The PDK used here is IHP SG13G2 with a modified .lib file: the timing, capacitance and power values were changed, while the .lef, .gds and wire RC files are unchanged. All results below are for the modified .lib, and differ from what the original PDK gives.

--- src/rtl/fetch_stage.sv ---
// Instruction fetch stage: credit-limited request issue, in-order response tracking,
// and a DEPTH-entry instruction queue with redirect flush and stale-response discard.
module fetch_stage #(
  parameter logic [31:0] RESET_PC = 32'h0000_0000,
  parameter int          DEPTH    = 4
) (
  input  logic                     clk,
  input  logic                     reset,
  input  logic                     redirect_valid,
  input  logic [31:0]              redirect_pc,
  output logic                     imem_req_valid,
  input  logic                     imem_req_ready,
  output logic [31:0]              imem_req_addr,
  input  logic                     imem_rsp_valid,
  input  logic [31:0]              imem_rsp_data,
  output logic                     out_valid,
  input  logic                     out_ready,
  output logic [31:0]              out_instr,
  output logic [31:0]              out_pc,
  output logic [$clog2(DEPTH):0]   queue_count
);
  localparam int AW = $clog2(DEPTH);
  localparam int CW = AW + 1;
  localparam logic [31:0] RST_PC = RESET_PC & ~32'h3;

  typedef struct packed {
    logic [31:0] pc;
    logic [31:0] instr;
  } entry_t;

  entry_t          q_mem [DEPTH];
  logic [31:0]     fetch_pc, rsp_pc;
  logic [CW-1:0]   outstanding, discard_cnt, outstanding_nxt;
  logic [AW-1:0]   wr_ptr, rd_ptr;
  logic [CW:0]     credits_used;
  logic            req_fire, rsp_take, rsp_drop, enq, deq;

  // Credits cover both queued entries and in-flight fetches, so the queue cannot overflow.
  assign credits_used   = {1'b0, outstanding} + {1'b0, queue_count};
  assign imem_req_valid = !reset && !redirect_valid && (credits_used < (CW+1)'(DEPTH));
  assign imem_req_addr  = fetch_pc;

  assign req_fire = imem_req_valid && imem_req_ready;
  assign rsp_take = imem_rsp_valid && (outstanding != '0);
  assign rsp_drop = redirect_valid || (discard_cnt != '0);
  assign enq      = rsp_take && !rsp_drop;
  assign deq      = out_valid && out_ready;

  assign outstanding_nxt = outstanding + CW'(req_fire) - CW'(rsp_take);

  assign out_valid = (queue_count != '0);
  assign out_instr = q_mem[rd_ptr].instr;
  assign out_pc    = q_mem[rd_ptr].pc;

  always_ff @(posedge clk or posedge reset) begin
    if (reset) begin
      fetch_pc    <= RST_PC;
      rsp_pc      <= RST_PC;
      outstanding <= '0;
      discard_cnt <= '0;
      queue_count <= '0;
      wr_ptr      <= '0;
      rd_ptr      <= '0;
    end else begin
      outstanding <= outstanding_nxt;
      if (redirect_valid) begin
        // No request fires while redirecting, so outstanding_nxt is the post-response count.
        fetch_pc    <= redirect_pc & ~32'h3;
        rsp_pc      <= redirect_pc & ~32'h3;
        queue_count <= '0;
        wr_ptr      <= '0;
        rd_ptr      <= '0;
        discard_cnt <= outstanding_nxt;
      end else begin
        if (req_fire) fetch_pc <= fetch_pc + 32'd4;
        if (enq) begin
          rsp_pc <= rsp_pc + 32'd4;
          wr_ptr <= wr_ptr + 1'b1;
        end
        if (deq) rd_ptr <= rd_ptr + 1'b1;
        queue_count <= queue_count + CW'(enq) - CW'(deq);
        if (rsp_take && discard_cnt != '0) discard_cnt <= discard_cnt - 1'b1;
      end
    end
  end

  // Storage needs no reset; validity is carried entirely by queue_count.
  always_ff @(posedge clk) begin
    if (enq) q_mem[wr_ptr] <= '{pc: rsp_pc, instr: imem_rsp_data};
  end

endmodule

--- config.mk ---
export PLATFORM = ihp-sg13g2
export DESIGN_NAME = fetch_stage
export DESIGN_NICKNAME = d
export VERILOG_FILES = /design/src/rtl/fetch_stage.sv
export SDC_FILE = /design/constraint.sdc
export NUM_CORES = 1
export LEC_CHECK = 0
export BUFFER_PORTS_ARGS = -buffer_cell sg13g2_buf_2
export CELL_PAD_IN_SITES_DETAIL_PLACEMENT = 0
export CELL_PAD_IN_SITES_GLOBAL_PLACEMENT = 2
export CORE_MARGIN = 24
export CORE_UTILIZATION = 34
export DETAILED_ROUTE_END_ITERATION = 10
export GPL_TIMING_DRIVEN = 0
export LIB_FILES = /design/modified/sg13g2_stdcell_typ_1p20V_25C.lib
export PLACE_DENSITY = 0.78
export SKIP_CTS_REPAIR_TIMING = 1
export SLEW_MARGIN = 20
export SYNTH_ARGS = -nofsm -noshare
export SYNTH_HDL_FRONTEND = slang
export SYNTH_SLANG_ARGS = --single-unit
export TNS_END_PERCENT = 10
--- constraint.sdc ---
create_clock -name clk -period 3.1 [get_ports clk]
set_input_delay 0.465 -clock clk [delete_from_list [all_inputs] [get_ports clk]]
set_output_delay 0.465 -clock clk [all_outputs]
set_load 0.005 [all_outputs]
--- ihp-sg13g2_excerpts/config.mk ---
# Excerpt of ihp-sg13g2/config.mk
# A value set with ?= is a default, which the design's own settings replace.
export DONT_USE_CELLS += \
sg13g2_lgcp_1 \
sg13g2_sighold \
sg13g2_slgcp_1 \
sg13g2_dfrbp_2
export MIN_ROUTING_LAYER    ?= Metal2
export MAX_ROUTING_LAYER    ?= Metal5
--- ihp-sg13g2_excerpts/tech.lef ---
# Excerpt of ihp-sg13g2/lef/sg13g2_tech.lef
LAYER Metal1
  TYPE ROUTING ;
  DIRECTION HORIZONTAL ;
  PITCH 0.42 ;
  WIDTH 0.16 ;
END Metal1
LAYER Metal2
  TYPE ROUTING ;
  DIRECTION VERTICAL ;
  PITCH 0.48 ;
  WIDTH 0.20 ;
END Metal2
LAYER Metal3
  TYPE ROUTING ;
  DIRECTION HORIZONTAL ;
  PITCH 0.42 ;
  WIDTH 0.20 ;
END Metal3
LAYER Metal4
  TYPE ROUTING ;
  DIRECTION VERTICAL ;
  PITCH 0.48 ;
  WIDTH 0.20 ;
END Metal4
LAYER Metal5
  TYPE ROUTING ;
  DIRECTION HORIZONTAL ;
  PITCH 0.42 ;
  WIDTH 0.20 ;
END Metal5
# Excerpt of ihp-sg13g2/lef/sg13g2_stdcell.lef
SITE CoreSite
  CLASS CORE ;
  SIZE 0.48 BY 3.78 ;
END CoreSite
--- ihp-sg13g2_excerpts/setRC.tcl ---
# Excerpt of ihp-sg13g2/setRC.tcl
# kohm/um and pF/um, for estimates until the routed wires are extracted.
set_layer_rc -layer Metal2 -resistance 2.53519E-03 -capacitance 1.69121E-04
set_layer_rc -layer Metal3 -resistance 1.54329E-03 -capacitance 1.82832E-04
set_layer_rc -layer Metal4 -resistance 6.31424E-04 -capacitance 1.66454E-04
set_layer_rc -layer Metal5 -resistance 6.84051E-04 -capacitance 8.57431E-05
set_wire_rc -signal -resistance 2.07259E-03 -capacitance 1.73072E-04
set_wire_rc -clock -resistance 2.48603E-03 -capacitance 1.44812E-04
--- ihp-sg13g2_excerpts/modified/cells.lib ---
/* modified .lib (not the original values) */
/* Excerpt of the modified library that the flow read. It holds, for a selection of cell families,
   the type with the most total area after synthesis of run 1. Some cells of the worst setup path
   after synthesis of run 1 are included. Some of that path's arcs have their delay table, with only
   the index points near the path's slews and loads. Where several tables fit an arc's edges, the
   slowest sets its delay; tables that set no delay on this path are left out. Further tables are
   examples, with their first few index points only. Other cells, attributes and tables are omitted.
   */
/* /design/modified/sg13g2_stdcell_typ_1p20V_25C.lib (modified) */
library (sg13g2_stdcell_typ_1p20V_25C) {
  delay_model : table_lookup;
  capacitive_load_unit (1,pf);
  leakage_power_unit : "1pW";
  time_unit : "1ns";
  voltage_unit : "1V";
  input_threshold_pct_fall : 50;
  input_threshold_pct_rise : 50;
  nom_voltage : 1.2;
  output_threshold_pct_fall : 50;
  output_threshold_pct_rise : 50;
  slew_lower_threshold_pct_fall : 20;
  slew_lower_threshold_pct_rise : 20;
  slew_upper_threshold_pct_fall : 80;
  slew_upper_threshold_pct_rise : 80;
  power_lut_template (POWER_7x7ds1) {
    variable_1 : input_transition_time;
    variable_2 : total_output_net_capacitance;
  }
  lu_table_template (TIMING_DELAY_7x7ds1) {
    variable_1 : input_net_transition;
    variable_2 : total_output_net_capacitance;
  }
  power_lut_template (passive_POWER_7x1ds1) {
    variable_1 : input_transition_time;
  }
  cell (sg13g2_a21oi_1) {
    area : 9.072;
    cell_leakage_power : 107.608;
    pin (Y) {
      direction : "output";
      function : "!((A1*A2)+B1)";
      max_capacitance : 0.3;
      timing () {
        related_pin : "A1";
        timing_sense : negative_unate;
        timing_type : combinational;
        cell_rise (TIMING_DELAY_7x7ds1) {
          index_1 ("0.0186, 0.0966");
          index_2 ("0.001, 0.0234, 0.039");
          values ( \
            "0.0262697, 0.100074, 0.150492", \
            "0.0406828, 0.118251, 0.168907" \
          );
        }
      }
    }
    pin (A1) {
      direction : "input";
      capacitance : 0.00455102;
    }
    pin (A2) {
      direction : "input";
      capacitance : 0.00460473;
    }
    pin (B1) {
      direction : "input";
      capacitance : 0.00434622;
    }
  }
  cell (sg13g2_and4_1) {
    area : 14.5152;
    cell_leakage_power : 127.604;
    pin (X) {
      direction : "output";
      function : "(A*B*C*D)";
      max_capacitance : 0.3;
      timing () {
        related_pin : "A";
        timing_sense : positive_unate;
        timing_type : combinational;
        cell_rise (TIMING_DELAY_7x7ds1) {
          index_1 ("0.0186, 0.0966, 0.174");
          index_2 ("0.001, 0.0234");
          values ( \
            "0.0694076, 0.119956", \
            "0.0877546, 0.138722", \
            "0.102739, 0.154266" \
          );
        }
      }
    }
    pin (A) {
      direction : "input";
      capacitance : 0.00303331;
    }
    pin (B) {
      direction : "input";
      capacitance : 0.00319461;
    }
    pin (C) {
      direction : "input";
      capacitance : 0.00318872;
    }
    pin (D) {
      direction : "input";
      capacitance : 0.00319891;
    }
  }
  cell (sg13g2_buf_1) {
    area : 7.2576;
    pin (X) {
      direction : "output";
      function : "A";
      max_capacitance : 0.3;
      timing () {
        related_pin : "A";
        timing_sense : positive_unate;
        timing_type : combinational;
        cell_rise (TIMING_DELAY_7x7ds1) {
          index_1 ("0.0186, 0.0966, 0.174");
          index_2 ("0.001, 0.0234, 0.039, 0.0648, 0.108, 0.18");
          values ( \
            "0.0263415, 0.061117, 0.0842122, 0.122334, 0.186014, 0.292146", \
            "0.0439764, 0.0790908, 0.102224, 0.140286, 0.204063, 0.310143", \
            "0.0550076, 0.0905129, 0.113602, 0.151728, 0.21542, 0.321661" \
          );
        }
      }
    }
    pin (A) {
      direction : "input";
      capacitance : 0.00323665;
    }
  }
  cell (sg13g2_buf_8) {
    area : 23.5872;
    cell_leakage_power : 907.424;
    pin (X) {
      direction : "output";
      function : "A";
      max_capacitance : 2.4;
      internal_power () {
        related_pin : "A";
        rise_power (POWER_7x7ds1) {
          index_1 ("0.0186, 0.0966, 0.174");
          index_2 ("0.001, 0.1872, 0.312");
          values ( \
            "0.0291557, 0.0324903, 0.0326589", \
            "0.0285814, 0.0308888, 0.0316866", \
            "0.0289403, 0.0304058, 0.030588" \
          );
        }
      }
    }
    pin (A) {
      direction : "input";
      capacitance : 0.0122491;
    }
  }
  cell (sg13g2_dfrbpq_1) {
    area : 48.9888;
    cell_leakage_power : 403.308;
    pin (Q) {
      direction : "output";
      function : "IQ";
      max_capacitance : 0.3;
      timing () {
        related_pin : "CLK";
        timing_sense : non_unate;
        timing_type : rising_edge;
        cell_rise (TIMING_DELAY_7x7ds1) {
          index_1 ("0.0186, 0.0966, 0.174");
          index_2 ("0.001, 0.0234");
          values ( \
            "0.14537, 0.206047", \
            "0.180311, 0.241523", \
            "0.204183, 0.265283" \
          );
        }
      }
    }
    pin (CLK) {
      direction : "input";
      capacitance : 0.00407143;
      internal_power () {
        rise_power (passive_POWER_7x1ds1) {
          index_1 ("0.0186, 0.0966, 0.174");
          values ( \
            "0.0124829, 0.0120464, 0.0120762" \
          );
        }
      }
    }
    pin (D) {
      direction : "input";
      capacitance : 0.00208684;
    }
    pin (RESET_B) {
      direction : "input";
      capacitance : 0.00747739;
    }
    ff (IQ,IQN) {
      clear : "RESET_B'";
      clocked_on : "CLK";
      next_state : "D";
    }
  }
  cell (sg13g2_inv_1) {
    area : 5.4432;
    cell_leakage_power : 52.9227;
    pin (Y) {
      direction : "output";
      function : "!(A)";
      max_capacitance : 0.3;
      timing () {
        related_pin : "A";
        timing_sense : negative_unate;
        timing_type : combinational;
        cell_rise (TIMING_DELAY_7x7ds1) {
          index_1 ("0.0186, 0.0966, 0.174");
          index_2 ("0.001, 0.0234, 0.039");
          values ( \
            "0.0125445, 0.0517871, 0.0781636", \
            "0.0242984, 0.0777012, 0.105129", \
            "0.0301702, 0.0982283, 0.128855" \
          );
        }
      }
    }
    pin (A) {
      direction : "input";
      capacitance : 0.00412913;
    }
  }
  cell (sg13g2_mux2_1) {
    area : 18.144;
    cell_leakage_power : 285.753;
    pin (X) {
      direction : "output";
      function : "(!S*A0)+(S*A1)";
      max_capacitance : 0.3;
      internal_power () {
        related_pin : "S";
        rise_power (POWER_7x7ds1) {
          index_1 ("0.0186, 0.0966, 0.174");
          index_2 ("0.001, 0.0234, 0.039");
          values ( \
            "0.00816909, 0.00851163, 0.00853638", \
            "0.00808689, 0.00841206, 0.00846462", \
            "0.00805881, 0.00832026, 0.0083757" \
          );
        }
      }
    }
    pin (A0) {
      direction : "input";
      capacitance : 0.00325324;
    }
    pin (A1) {
      direction : "input";
      capacitance : 0.00337499;
    }
    pin (S) {
      direction : "input";
      capacitance : 0.00590886;
    }
  }
  cell (sg13g2_mux4_1) {
    area : 38.1024;
    pin (X) {
      direction : "output";
      function : "(A0*(!S0*!S1))+(A1*(S0*!S1))+(A2*(!S0*S1))+(A3*(S0*S1))";
      max_capacitance : 0.3;
      timing () {
        related_pin : "S0";
        timing_sense : negative_unate;
        timing_type : combinational;
        when : "(A2 * !A3 * S1)";
        cell_fall (TIMING_DELAY_7x7ds1) {
          index_1 ("0.174, 0.3294");
          index_2 ("0.001, 0.0234");
          values ( \
            "0.225926, 0.296148", \
            "0.258258, 0.328314" \
          );
        }
      }
    }
    pin (A0) {
      direction : "input";
      capacitance : 0.00325541;
    }
    pin (A1) {
      direction : "input";
      capacitance : 0.0032289;
    }
    pin (A2) {
      direction : "input";
      capacitance : 0.00325383;
    }
    pin (A3) {
      direction : "input";
      capacitance : 0.00332609;
    }
    pin (S0) {
      direction : "input";
      capacitance : 0.00965107;
    }
    pin (S1) {
      direction : "input";
      capacitance : 0.00587112;
    }
  }
  cell (sg13g2_nand2_1) {
    area : 7.2576;
    cell_leakage_power : 73.121;
    pin (Y) {
      direction : "output";
      function : "!(A*B)";
      max_capacitance : 0.3;
      timing () {
        related_pin : "A";
        timing_sense : negative_unate;
        timing_type : combinational;
        cell_rise (TIMING_DELAY_7x7ds1) {
          index_1 ("0.0186, 0.0966, 0.174");
          index_2 ("0.001, 0.0234, 0.039");
          values ( \
            "0.0145395, 0.0555906, 0.0832614", \
            "0.0279716, 0.0828883, 0.111546", \
            "0.0346748, 0.104517, 0.136598" \
          );
        }
      }
    }
    pin (A) {
      direction : "input";
      capacitance : 0.00320338;
    }
    pin (B) {
      direction : "input";
      capacitance : 0.00330571;
    }
  }
  cell (sg13g2_nor2b_1) {
    area : 9.072;
    cell_leakage_power : 161.52;
    pin (Y) {
      direction : "output";
      function : "!(A+!B_N)";
      max_capacitance : 0.3;
      timing () {
        related_pin : "A";
        timing_sense : negative_unate;
        timing_type : combinational;
        cell_rise (TIMING_DELAY_7x7ds1) {
          index_1 ("0.0186, 0.0966, 0.174");
          index_2 ("0.001, 0.0234");
          values ( \
            "0.0339091, 0.161364", \
            "0.0559239, 0.195226", \
            "0.0677916, 0.22733" \
          );
        }
      }
    }
    pin (A) {
      direction : "input";
      capacitance : 0.00333277;
    }
    pin (B_N) {
      direction : "input";
      capacitance : 0.00258316;
    }
  }
  cell (sg13g2_o21ai_1) {
    area : 9.072;
    cell_leakage_power : 89.9144;
    pin (Y) {
      direction : "output";
      function : "!((A1+A2)*B1)";
      max_capacitance : 0.3;
      timing () {
        related_pin : "A1";
        timing_sense : negative_unate;
        timing_type : combinational;
        cell_rise (TIMING_DELAY_7x7ds1) {
          index_1 ("0.0186, 0.0966, 0.174");
          index_2 ("0.001, 0.0234, 0.039");
          values ( \
            "0.0454522, 0.152066, 0.225069", \
            "0.0648368, 0.174102, 0.247297", \
            "0.0774411, 0.19296, 0.266423" \
          );
        }
      }
    }
    pin (A1) {
      direction : "input";
      capacitance : 0.00512476;
    }
    pin (A2) {
      direction : "input";
      capacitance : 0.00507771;
    }
    pin (B1) {
      direction : "input";
      capacitance : 0.00487864;
    }
  }
  cell (sg13g2_or4_1) {
    area : 14.5152;
    cell_leakage_power : 84.3941;
    pin (X) {
      direction : "output";
      function : "(A+B+C+D)";
      max_capacitance : 0.3;
      timing () {
        related_pin : "A";
        timing_sense : positive_unate;
        timing_type : combinational;
        cell_rise (TIMING_DELAY_7x7ds1) {
          index_1 ("0.0186, 0.0966");
          index_2 ("0.001, 0.0234, 0.039");
          values ( \
            "0.0520135, 0.105637, 0.13966", \
            "0.0851851, 0.138691, 0.172725" \
          );
        }
      }
    }
    pin (A) {
      direction : "input";
      capacitance : 0.00323481;
    }
    pin (B) {
      direction : "input";
      capacitance : 0.00312144;
    }
    pin (C) {
      direction : "input";
      capacitance : 0.00308049;
    }
    pin (D) {
      direction : "input";
      capacitance : 0.00297786;
    }
  }
  cell (sg13g2_tiehi) {
    area : 7.2576;
    cell_leakage_power : 79.5506;
    pin (L_HI) {
      direction : "output";
      function : "1";
    }
  }
  cell (sg13g2_xnor2_1) {
    area : 14.5152;
    cell_leakage_power : 192.819;
    pin (Y) {
      direction : "output";
      function : "!(A^B)";
      max_capacitance : 0.3;
      timing () {
        related_pin : "A";
        timing_sense : non_unate;
        timing_type : combinational;
        cell_rise (TIMING_DELAY_7x7ds1) {
          index_1 ("0.0186, 0.0966");
          index_2 ("0.001, 0.0234, 0.039");
          values ( \
            "0.0320937, 0.109985, 0.163045", \
            "0.0483433, 0.128964, 0.182239" \
          );
        }
      }
    }
    pin (A) {
      direction : "input";
      capacitance : 0.00550935;
    }
    pin (B) {
      direction : "input";
      capacitance : 0.00498654;
    }
  }
}
# results with the modified .lib
* The excerpt's cells in the synthesized netlist of run 1
Cells by type:
- dfrbpq_1 | count 321, area 15725.4 sq um
- mux2_1 | count 272, area 4935.2 sq um
- mux4_1 | count 62, area 2362.3 sq um
- buf_8 | count 20, area 471.7 sq um
- o21ai_1 | count 45, area 408.2 sq um
- buf_1 | count 55, area 399.2 sq um
- nand2_1 | count 50, area 362.9 sq um
- xnor2_1 | count 19, area 275.8 sq um
- and4_1 | count 17, area 246.8 sq um
- nor2b_1 | count 19, area 172.4 sq um
- a21oi_1 | count 16, area 145.2 sq um
- inv_1 | count 26, area 141.5 sq um
- or4_1 | count 5, area 72.6 sq um
- tiehi | count 1, area 7.3 sq um
- types not in the excerpt (23) | count 192, area 2091.8 sq um
- all cells | count 1120, area 27818.2 sq um

* Cell delays on the worst setup path before layout of run 1
Ideal clock, no wire load.
Start of the path: path type register to output, clock arrival at the launching flip-flop 0.0000 ns
Arc by arc:
- dfrbpq_1 | pins CLK to Q, edges rise to rise, input slew 0.0000 ns, fanout 1, output load 0.0033 pF, arc delay 0.1432 ns, output arrival 0.1432 ns
- buf_1 | pins A to X, edges rise to rise, input slew 0.0241 ns, fanout 2, output load 0.0066 pF, arc delay 0.0362 ns, output arrival 0.1794 ns
- buf_1 | pins A to X, edges rise to rise, input slew 0.0196 ns, fanout 10, output load 0.0672 pF, arc delay 0.1262 ns, output arrival 0.3056 ns
- buf_1 | pins A to X, edges rise to rise, input slew 0.1487 ns, fanout 10, output load 0.1150 pF, arc delay 0.2221 ns, output arrival 0.5276 ns
- mux4_1 | pins S0 to X, edges rise to fall, input slew 0.2510 ns, fanout 1, output load 0.0050 pF, arc delay 0.2545 ns, output arrival 0.7821 ns
At the end point: arrival 0.7821 ns, data required time 2.6350 ns, setup slack 1.8529 ns

# results with the modified .lib
==> flow_summary.ini, run 1 <==
[cts]
cts_root_buf = buf_16
clkTransAtPathRegs_ns = 0.01
cts_buffers = 50
htree_levels = 3
clockBufferDepth = 3
clk_latency_ns = 0.16
clkSinkCount = 321
cts_tree = built

[global_route]
grt_pass1_wl_um = 86000
antenna_found_initial = 0
grt_overflow = 0
track_usage = 0.0680
grt_use_metal4 = 0.000380
grt_pass1_vias = 11000
grt_max_degree = 9
metal2_usage = 0.160
busiest_layer = Metal2
grt_use_metal3 = 0.115

[layout]
fillers = 4713
nets = 1736
postLayoutCoreUtil = 0.424
areaGrowthSynthToFinish_pct = 23.4
drive_gt1_frac = 0.160
diodes = 0

[floorplanning]
die_area_sq_mm = 0.112
std_cell_rows = 75
taps = 0
coreArea_sq_mm = 0.0810
initial_core_util = 0.344
die_w_um = 334
fp.dieH_um = 334
boundaryPins = 171

[synthesis]
synth.distinct_cells = 37
ys.flop_type = dfrbpq_1
synth_cells = 1120
ys_warn_count = 1
synth_area_leaders = dfrbpq_1 (57%), mux2_1 (18%), mux4_1 (8.5%), buf_8 (1.7%), o21ai_1 (1.5%)
synth_common_cells = dfrbpq_1 (321), mux2_1 (272), mux4_1 (62)
yosysMostFrequentCell = dfrbpq_1
syn_avg_cell_area_sq_um = 24.8
netlist.area_leader.share = 0.565
ys_ff_latch = 321
yosysSeqAreaShare = 0.565
synth_top_cell_by_area = dfrbpq_1
synth_area_sq_mm = 0.0278

[worst_hold_path]
min_path_cells = 1
hold-path-endpoint = q_mem[3][58]
hold_path.class = flop to flop
worstHoldStart = q_mem[3][58]

[route]
postRouteAntennaNets = 0
vias_per_cell = 5.92
drt_iter0_markers = 395
via_count = 9904
wl_um = 58400
drt_pass1_iterations = 4
drc = 0
wl_per_cell_um = 34.9

[run]
maxCapViolCount = 0

[timing]
finClkSkew_ns = 0.00628
drv_fanout = 0
max_slew_margin = 0.840
setup_tns_ns = 0
slew_violations = 0
final_hold_viol_count = 0
hold_slack_ns = 0.286
fin_crit_ns = 1.86
max_freq_mhz = 538
worst_pin_slew_ns = 0.402
timing.final.crit_share = 0.600
setup_viol = 0
rsz0062_at_grt = no

[critical_path]
critPathKind = flop to primary output
crit_fanout = 8
end_kind = primary output
reg2reg_to = q_mem[1][46]
crit_arrival_ns = 1.39
crit_required_ns = 2.63
rrSetupSlack_ns = 1.76
r2r_start = outstanding[1]
worstRegToRegCells = 10
critPathLaunchType = flop

[placement]
post-dp-hpwl_um = 45000
numPortBuffers = 164
gp_congestion = 0.519

[power]
max-vdd-ir-drop_mv = 5.93
cellPowerDensity_mw_per_mm2 = 376
leakage_uw = 4.18

[outcome]
status = completed
[routing by layer]
metal   up-vias  wire [um]
Metal1     5261          -
Metal2     4551      30400
Metal3       90      27600
Metal4        2        475
Metal5        -          2
[sequential cells by signal (all words and copies together), names as in the netlist]
name / cells
rd_ptr: 2
imem_req_addr: 30
rsp_pc: 30
wr_ptr: 2
discard_cnt: 3
q_mem: 248
outstanding: 3
queue_count: 3
[critical path, stage by stage (launching register included)]
cell	delay [ns]
dfrbpq_1	0.18
buf_1	0.05
buf_1	0.09
buf_1	0.20
buf_1	0.11
buf_1	0.23
mux4_1	0.32
buf_2	0.06
[worst max-delay path by stage]
| stage | start | endpoint | cells past startpoint |
|---|---|---|---|
| 2_1_floorplan | reset | discard_cnt[0] | 1 |
| 3_3_place_gp | reset | rsp_pc[25] | 2 |
| 3_5_place_dp | rd_ptr[0] | out_pc[17] | 7 |
| 4_1_cts | rd_ptr[0] | out_pc[17] | 7 |
| 5_1_grt | rd_ptr[0] | out_pc[17] | 7 |
| 6_report | rd_ptr[0] | out_pc[17] | 7 |
[metrics by stage]
| step | total power [uW] | setup WS (ns) | area, sq um | std cells |
|---|---|---|---|---|
| 6_report | 12900 | 1.24 | 34300 | 1673 |
| 5_1_grt | 13300 | 1.06 | 34300 | 1673 |
| 4_1_cts | 13000 | 1.12 | 34300 | 1673 |
| 3_5_place_dp | 9110 | 1.32 | 31700 | 1614 |
| 3_3_place_gp | 9060 | 0.847 | 31100 | 1534 |
| 2_1_floorplan | 8380 | 1.32 | 29600 | 1370 |
[area by class of cell]
cell class / count / area, sq um / area share
Multi-Input combinational cell: 677 / 10800 / 0.315
Tie cell: 252 / 1830 / 0.0533
Timing Repair Buffer: 244 / 2070 / 0.0602
Sequential cell: 321 / 15700 / 0.458
Clock inverter: 1 / 5.44 / 0.000159
Clock buffer: 58 / 2630 / 0.0766
Buffer: 94 / 1130 / 0.0329
Inverter: 26 / 142 / 0.00412
[cell families (layout without fill, tap and decap cells)]
| group | count (synthesis) | after routing | share of synthesized area |
|---|---|---|---|
| AO/OA/AOI/OAI | 75 | 75 | 0.0263 |
| XOR/XNOR | 35 | 35 | 0.0183 |
| buffers and inverters | 120 | 423 | 0.0457 |
| flip-flops | 321 | 321 | 0.565 |
| multiplexers | 334 | 334 | 0.262 |
| other | 2 | 252 | 0.000522 |
| AND/OR/NAND/NOR | 233 | 233 | 0.0817 |
[where the power goes]
part	switching (uW)	total (uW)	internal (uW)
clock network	1710	3880	2160
registers	251	7470	7220
logic	715	1560	846
[cell usage in the layout, fill, tap and decap left out, drive strengths merged, types with 21 or more instances in the layout]
cell,synthesis,final
buf,94,396
inv,26,27
dfrbpq,321,321
tiehi,1,248
mux4,62,62
nand2,50,50
nand4,26,26
mux2,272,272
o21ai,45,45
nand3,35,35
nor2,21,21
Note: power is estimated with default switching activity, not from simulation.
==> run 2: changes to the inputs <==
Settings changed: PLACE_DENSITY 0.78 to 0.81.
Clock period 3.1 ns to 1.5 ns, I/O delays scaled along.
# results with the modified .lib
==> flow_summary.ini, run 2 (synthesized netlist as in run 1, its figures left out) <==
[critical_path]
crit_chain = buf_8, buf_1, or3_1, buf_2, nand3_1, nor4_2, buf_2, buf_2, buf_1, mux2_1
reg2reg_to = q_mem[1][4]
worstRegToRegCells = 10
cp_common_cell = buf_2
r2r_start = outstanding[1]
critPathLaunch = outstanding[1]
slowest_delay_ns = 0.18
crit_fanout = 8
crit_arrival_ns = 1.37
cp-endpoint = q_mem[1][4]
rrSetupSlack_ns = 0.17
slowest_stage = dfrbpq_1
end_kind = flop
crit_required_ns = 1.54
critPathLaunchType = flop
critPathKind = flop to flop

[timing]
slew_violations = 0
setup_ws_ns = 0.172
max_freq_mhz = 753
finClkSkew_ns = 0.00852
timing.final.crit_share = 0.885
setup_viol = 0
max_slew_margin = 0.871
setup_tns_ns = 0
hold_slack_ns = 0.197
final_hold_viol_count = 0
fin_crit_ns = 1.33
drv_fanout = 0
worst_pin_slew_ns = 0.323
rsz0062_at_grt = no

[power]
max-vdd-ir-drop_mv = 13.4
p_switching_uw = 5560
seqPwrFrac = 0.578
combPwrFrac = 0.121
p_int_uw = 21100
power_uw = 26700
clock_power_share = 0.301
cellPowerDensity_mw_per_mm2 = 777
leakage_uw = 4.17
swShare = 0.208

[layout]
largest_reg_flops = 248
postLayoutCoreUtil = 0.424
areaGrowthSynthToFinish_pct = 23.5
layout_commonest_cell = dfrbpq_1
diodes = 0
final_cell_mix = dfrbpq_1 (321), mux2_1 (272), tiehi (248)
multi_input_area_sq_mm = 0.0108
regMostFlops = q_mem
ff_latch_area_sq_mm = 0.0157
fillers = 4708
drive_gt1_frac = 0.164
nets = 1735

[global_route]
grt_pass1_vias = 11100
grt_max_degree = 9
antenna_found_initial = 0
track_usage = 0.0687
grt_overflow = 0
grt_pass1_wl_um = 86600

[worst_hold_path]
worstHoldStart = redirect_pc[14]
hold_path.class = input pin to flop

[placement]
post-dp-hpwl_um = 45400
numPortBuffers = 164
gp_congestion = 0.522
place_ws_ns = -0.0147

[cts]
cts_root_buf = buf_16
cts_tree = built
clk_latency_ns = 0.16
cts_buffers = 50
clkSinkCount = 321
clkTransAtPathRegs_ns = 0.01
clockBufferDepth = 3
htree_levels = 3

[route]
postRouteAntennaNets = 0
via_count = 9998
wl_um = 58900
wl_per_cell_um = 35.2
vias_per_cell = 5.98
drt_iter0_markers = 463
drt_pass1_iterations = 4
drc = 0

[run]
maxCapViolCount = 0

[floorplanning]
std_cell_rows = 75
boundaryPins = 171
coreArea_sq_mm = 0.0810
die_area_sq_mm = 0.112
fp.dieH_um = 334
die_w_um = 334
taps = 0
initial_core_util = 0.344

[outcome]
status = completed
run 2: worst max-delay path: cells and delay by family, from the launching register on:
family | cells | cell delay [ns]
DFF | 1 | 0.18
muxes | 1 | 0.17
and+or+nand+nor | 3 | 0.34
buffers and inverters | 6 | 0.53
run 2: how the worst min path moves through the flow:
stage                     slack, ns  depth (start not counted)           endpoint
final                          0.20                          3  imem_req_addr[14]
after CTS                      0.15                          3  imem_req_addr[14]
after global placement         0.28                          1       q_mem[1][49]
after detailed placement       0.29                          1       q_mem[0][50]
after global routing           0.16                          3  imem_req_addr[14]
after floorplan                0.27                          2   imem_req_addr[6]
run 2: per-stage QoR:
| stage | cells | cell area, sq um |
|---|---|---|
| final | 1672 | 34400 |
| after global routing | 1672 | 34400 |
| after CTS | 1672 | 34300 |
| after detailed placement | 1613 | 31700 |
| after global placement | 1534 | 31100 |
| after floorplan | 1370 | 29600 |
run 2: power groups by stage:
stage | clock (uW) | combinational [uW] | sequential, uW
3_3_place_gp | 0 | 3260 | 15500
3_5_place_dp | 0 | 3350 | 15500
2_1_floorplan | 0 | 2000 | 15300
6_report | 8030 | 3240 | 15400
4_1_cts | 8130 | 3380 | 15400
5_1_grt | 8440 | 3630 | 15500
run 2: final cells by class:
type	instances	share of cell area
buffer	94	0.0328
clock buffer	58	0.0766
clock inverter	1	0.000158
inverter	26	0.00417
multi-input combinational	677	0.315
sequential	321	0.458
tie	252	0.0532
timing repair buffer	243	0.0608
run 2: routing by layer:
metal | vias up | wire length, um | GRT usage
Metal3 | 103 | 28100 | 0.117
Metal1 | 5257 | - | -
Metal2 | 4638 | 30100 | 0.161
Metal4 | 0 | 748 | 0.000304
Metal5 | - | 0 | 0
==> run 3: changes to the inputs <==
Settings changed: PLACE_DENSITY 0.81 to 0.69.
# results with the modified .lib
==> flow_summary.ini, run 3 (synthesized netlist as in run 1, its figures left out) <==
[layout]
drive_gt1_frac = 0.166
final_cell_mix = dfrbpq_1 (321), mux2_1 (272), tiehi (248)
largest_reg_flops = 248
ff_latch_area_sq_mm = 0.0157
layout_commonest_cell = dfrbpq_1
nets = 1736
areaGrowthSynthToFinish_pct = 23.6
diodes = 0
regMostFlops = q_mem
fillers = 4717
multi_input_area_sq_mm = 0.0108

[route]
postRouteAntennaNets = 0
drt_pass1_iterations = 4
via_count = 9912
wl_um = 59500
drc = 0
drt_iter0_markers = 308
metal4WireLength_um = 372
wl_per_cell_um = 35.5
wl_metal3_um = 28300
wl_metal2_um = 30700
vias_per_cell = 5.92

[placement]
post-dp-hpwl_um = 45400
gp_congestion = 0.519
place_ws_ns = -0.0811
numPortBuffers = 164

[cts]
cts_root_buf = buf_16
cts_tree = built
clockBufferDepth = 3
clkSinkCount = 321
cts_buffers = 50
clk_latency_ns = 0.16
htree_levels = 3
clkTransAtPathRegs_ns = 0.02

[critical_path]
crit_arrival_ns = 1.42
end_kind = flop
critPathKind = flop to flop
crit_required_ns = 1.54
crit_fanout = 8
critPathLaunchType = flop

[floorplanning]
taps = 0
die_w_um = 334
initial_core_util = 0.344
coreArea_sq_mm = 0.0810
die_area_sq_mm = 0.112
std_cell_rows = 75
fp.dieH_um = 334
boundaryPins = 171

[global_route]
grt_pass1_wl_um = 88100
grt_overflow = 0
grt_max_degree = 9
antenna_found_initial = 0
grt_pass1_vias = 11100
track_usage = 0.0697

[timing]
setup_viol = 0
setup_tns_ns = 0
setup_ws_ns = 0.122
finClkSkew_ns = 0.00484
final_hold_viol_count = 0
fin_crit_ns = 1.38
max_slew_margin = 0.867
slew_violations = 0
rsz0062_at_grt = no
max_freq_mhz = 726
timing.final.crit_share = 0.919
worst_pin_slew_ns = 0.332
drv_fanout = 0

[power]
cellPowerDensity_mw_per_mm2 = 777
max-vdd-ir-drop_mv = 11.9
leakage_uw = 4.17

[worst_hold_path]
hold_path.class = input pin to flop

[outcome]
status = completed

[run]
maxCapViolCount = 0
[run 3: per-layer routing]
layer	vias up	global-route usage	part of all wire
Metal5	-	0	0.00012
Metal2	4584	0.162	0.52
Metal1	5265	-	-
Metal3	61	0.121	0.48
Metal4	2	0	0.0063
[run 3: critical path, cell delays in order (launching register included)]
cell and delay, ns:
dfrbpq_1 0.18, buf_8 0.04, buf_1 0.09, or3_1 0.08, buf_2 0.05, nand3_1 0.16
nor4_2 0.13, buf_2 0.13, buf_2 0.07, buf_1 0.15, mux2_1 0.18
[run 3: final cells by class]
class	count	area share
Sequential cell	321	0.458
Multi-Input combinational cell	677	0.314
Clock buffer	58	0.0765
Timing Repair Buffer	244	0.0610
Tie cell	252	0.0532
Buffer	94	0.0329
Inverter	26	0.00417
Clock inverter	1	0.000158
[run 3: stage by stage]
stage	power, uW	util	cell area [sq um]	std cells	hold slack [ns]
2_1_floorplan	17300	-	29600	1370	0.274
3_3_place_gp	18700	0.384	31100	1534	0.284
3_5_place_dp	18800	0.392	31700	1614	0.285
4_1_cts	27000	0.424	34300	1673	0.148
5_1_grt	27600	0.424	34400	1673	0.166
6_report	26700	0.424	34400	1673	0.196
[run 3: worst paths after layout]
| path | depth (start not counted) | startpoint | to | slack (ns) |
|---|---|---|---|---|
| setup reg to reg | 10 | outstanding[1] | q_mem[1][7] | 0.12 |
| setup / recovery | 10 | outstanding[1] | q_mem[1][7] | 0.12 |
| max in group asynchronous | 5 | reset | imem_req_addr[5] | 0.83 |
| hold reg to reg | 1 | q_mem[3][11] | q_mem[3][11] | 0.29 |
| hold / removal | 3 | redirect_pc[2] | rsp_pc[2] | 0.20 |
| min in group asynchronous | 4 | reset | imem_req_addr[17] | 0.40 |
[run 3: where the power goes]
group	total [uW]	switching [uW]	internal, uW
logic	3220	1460	1750
registers	15400	515	14900
clock network	8070	3590	4470
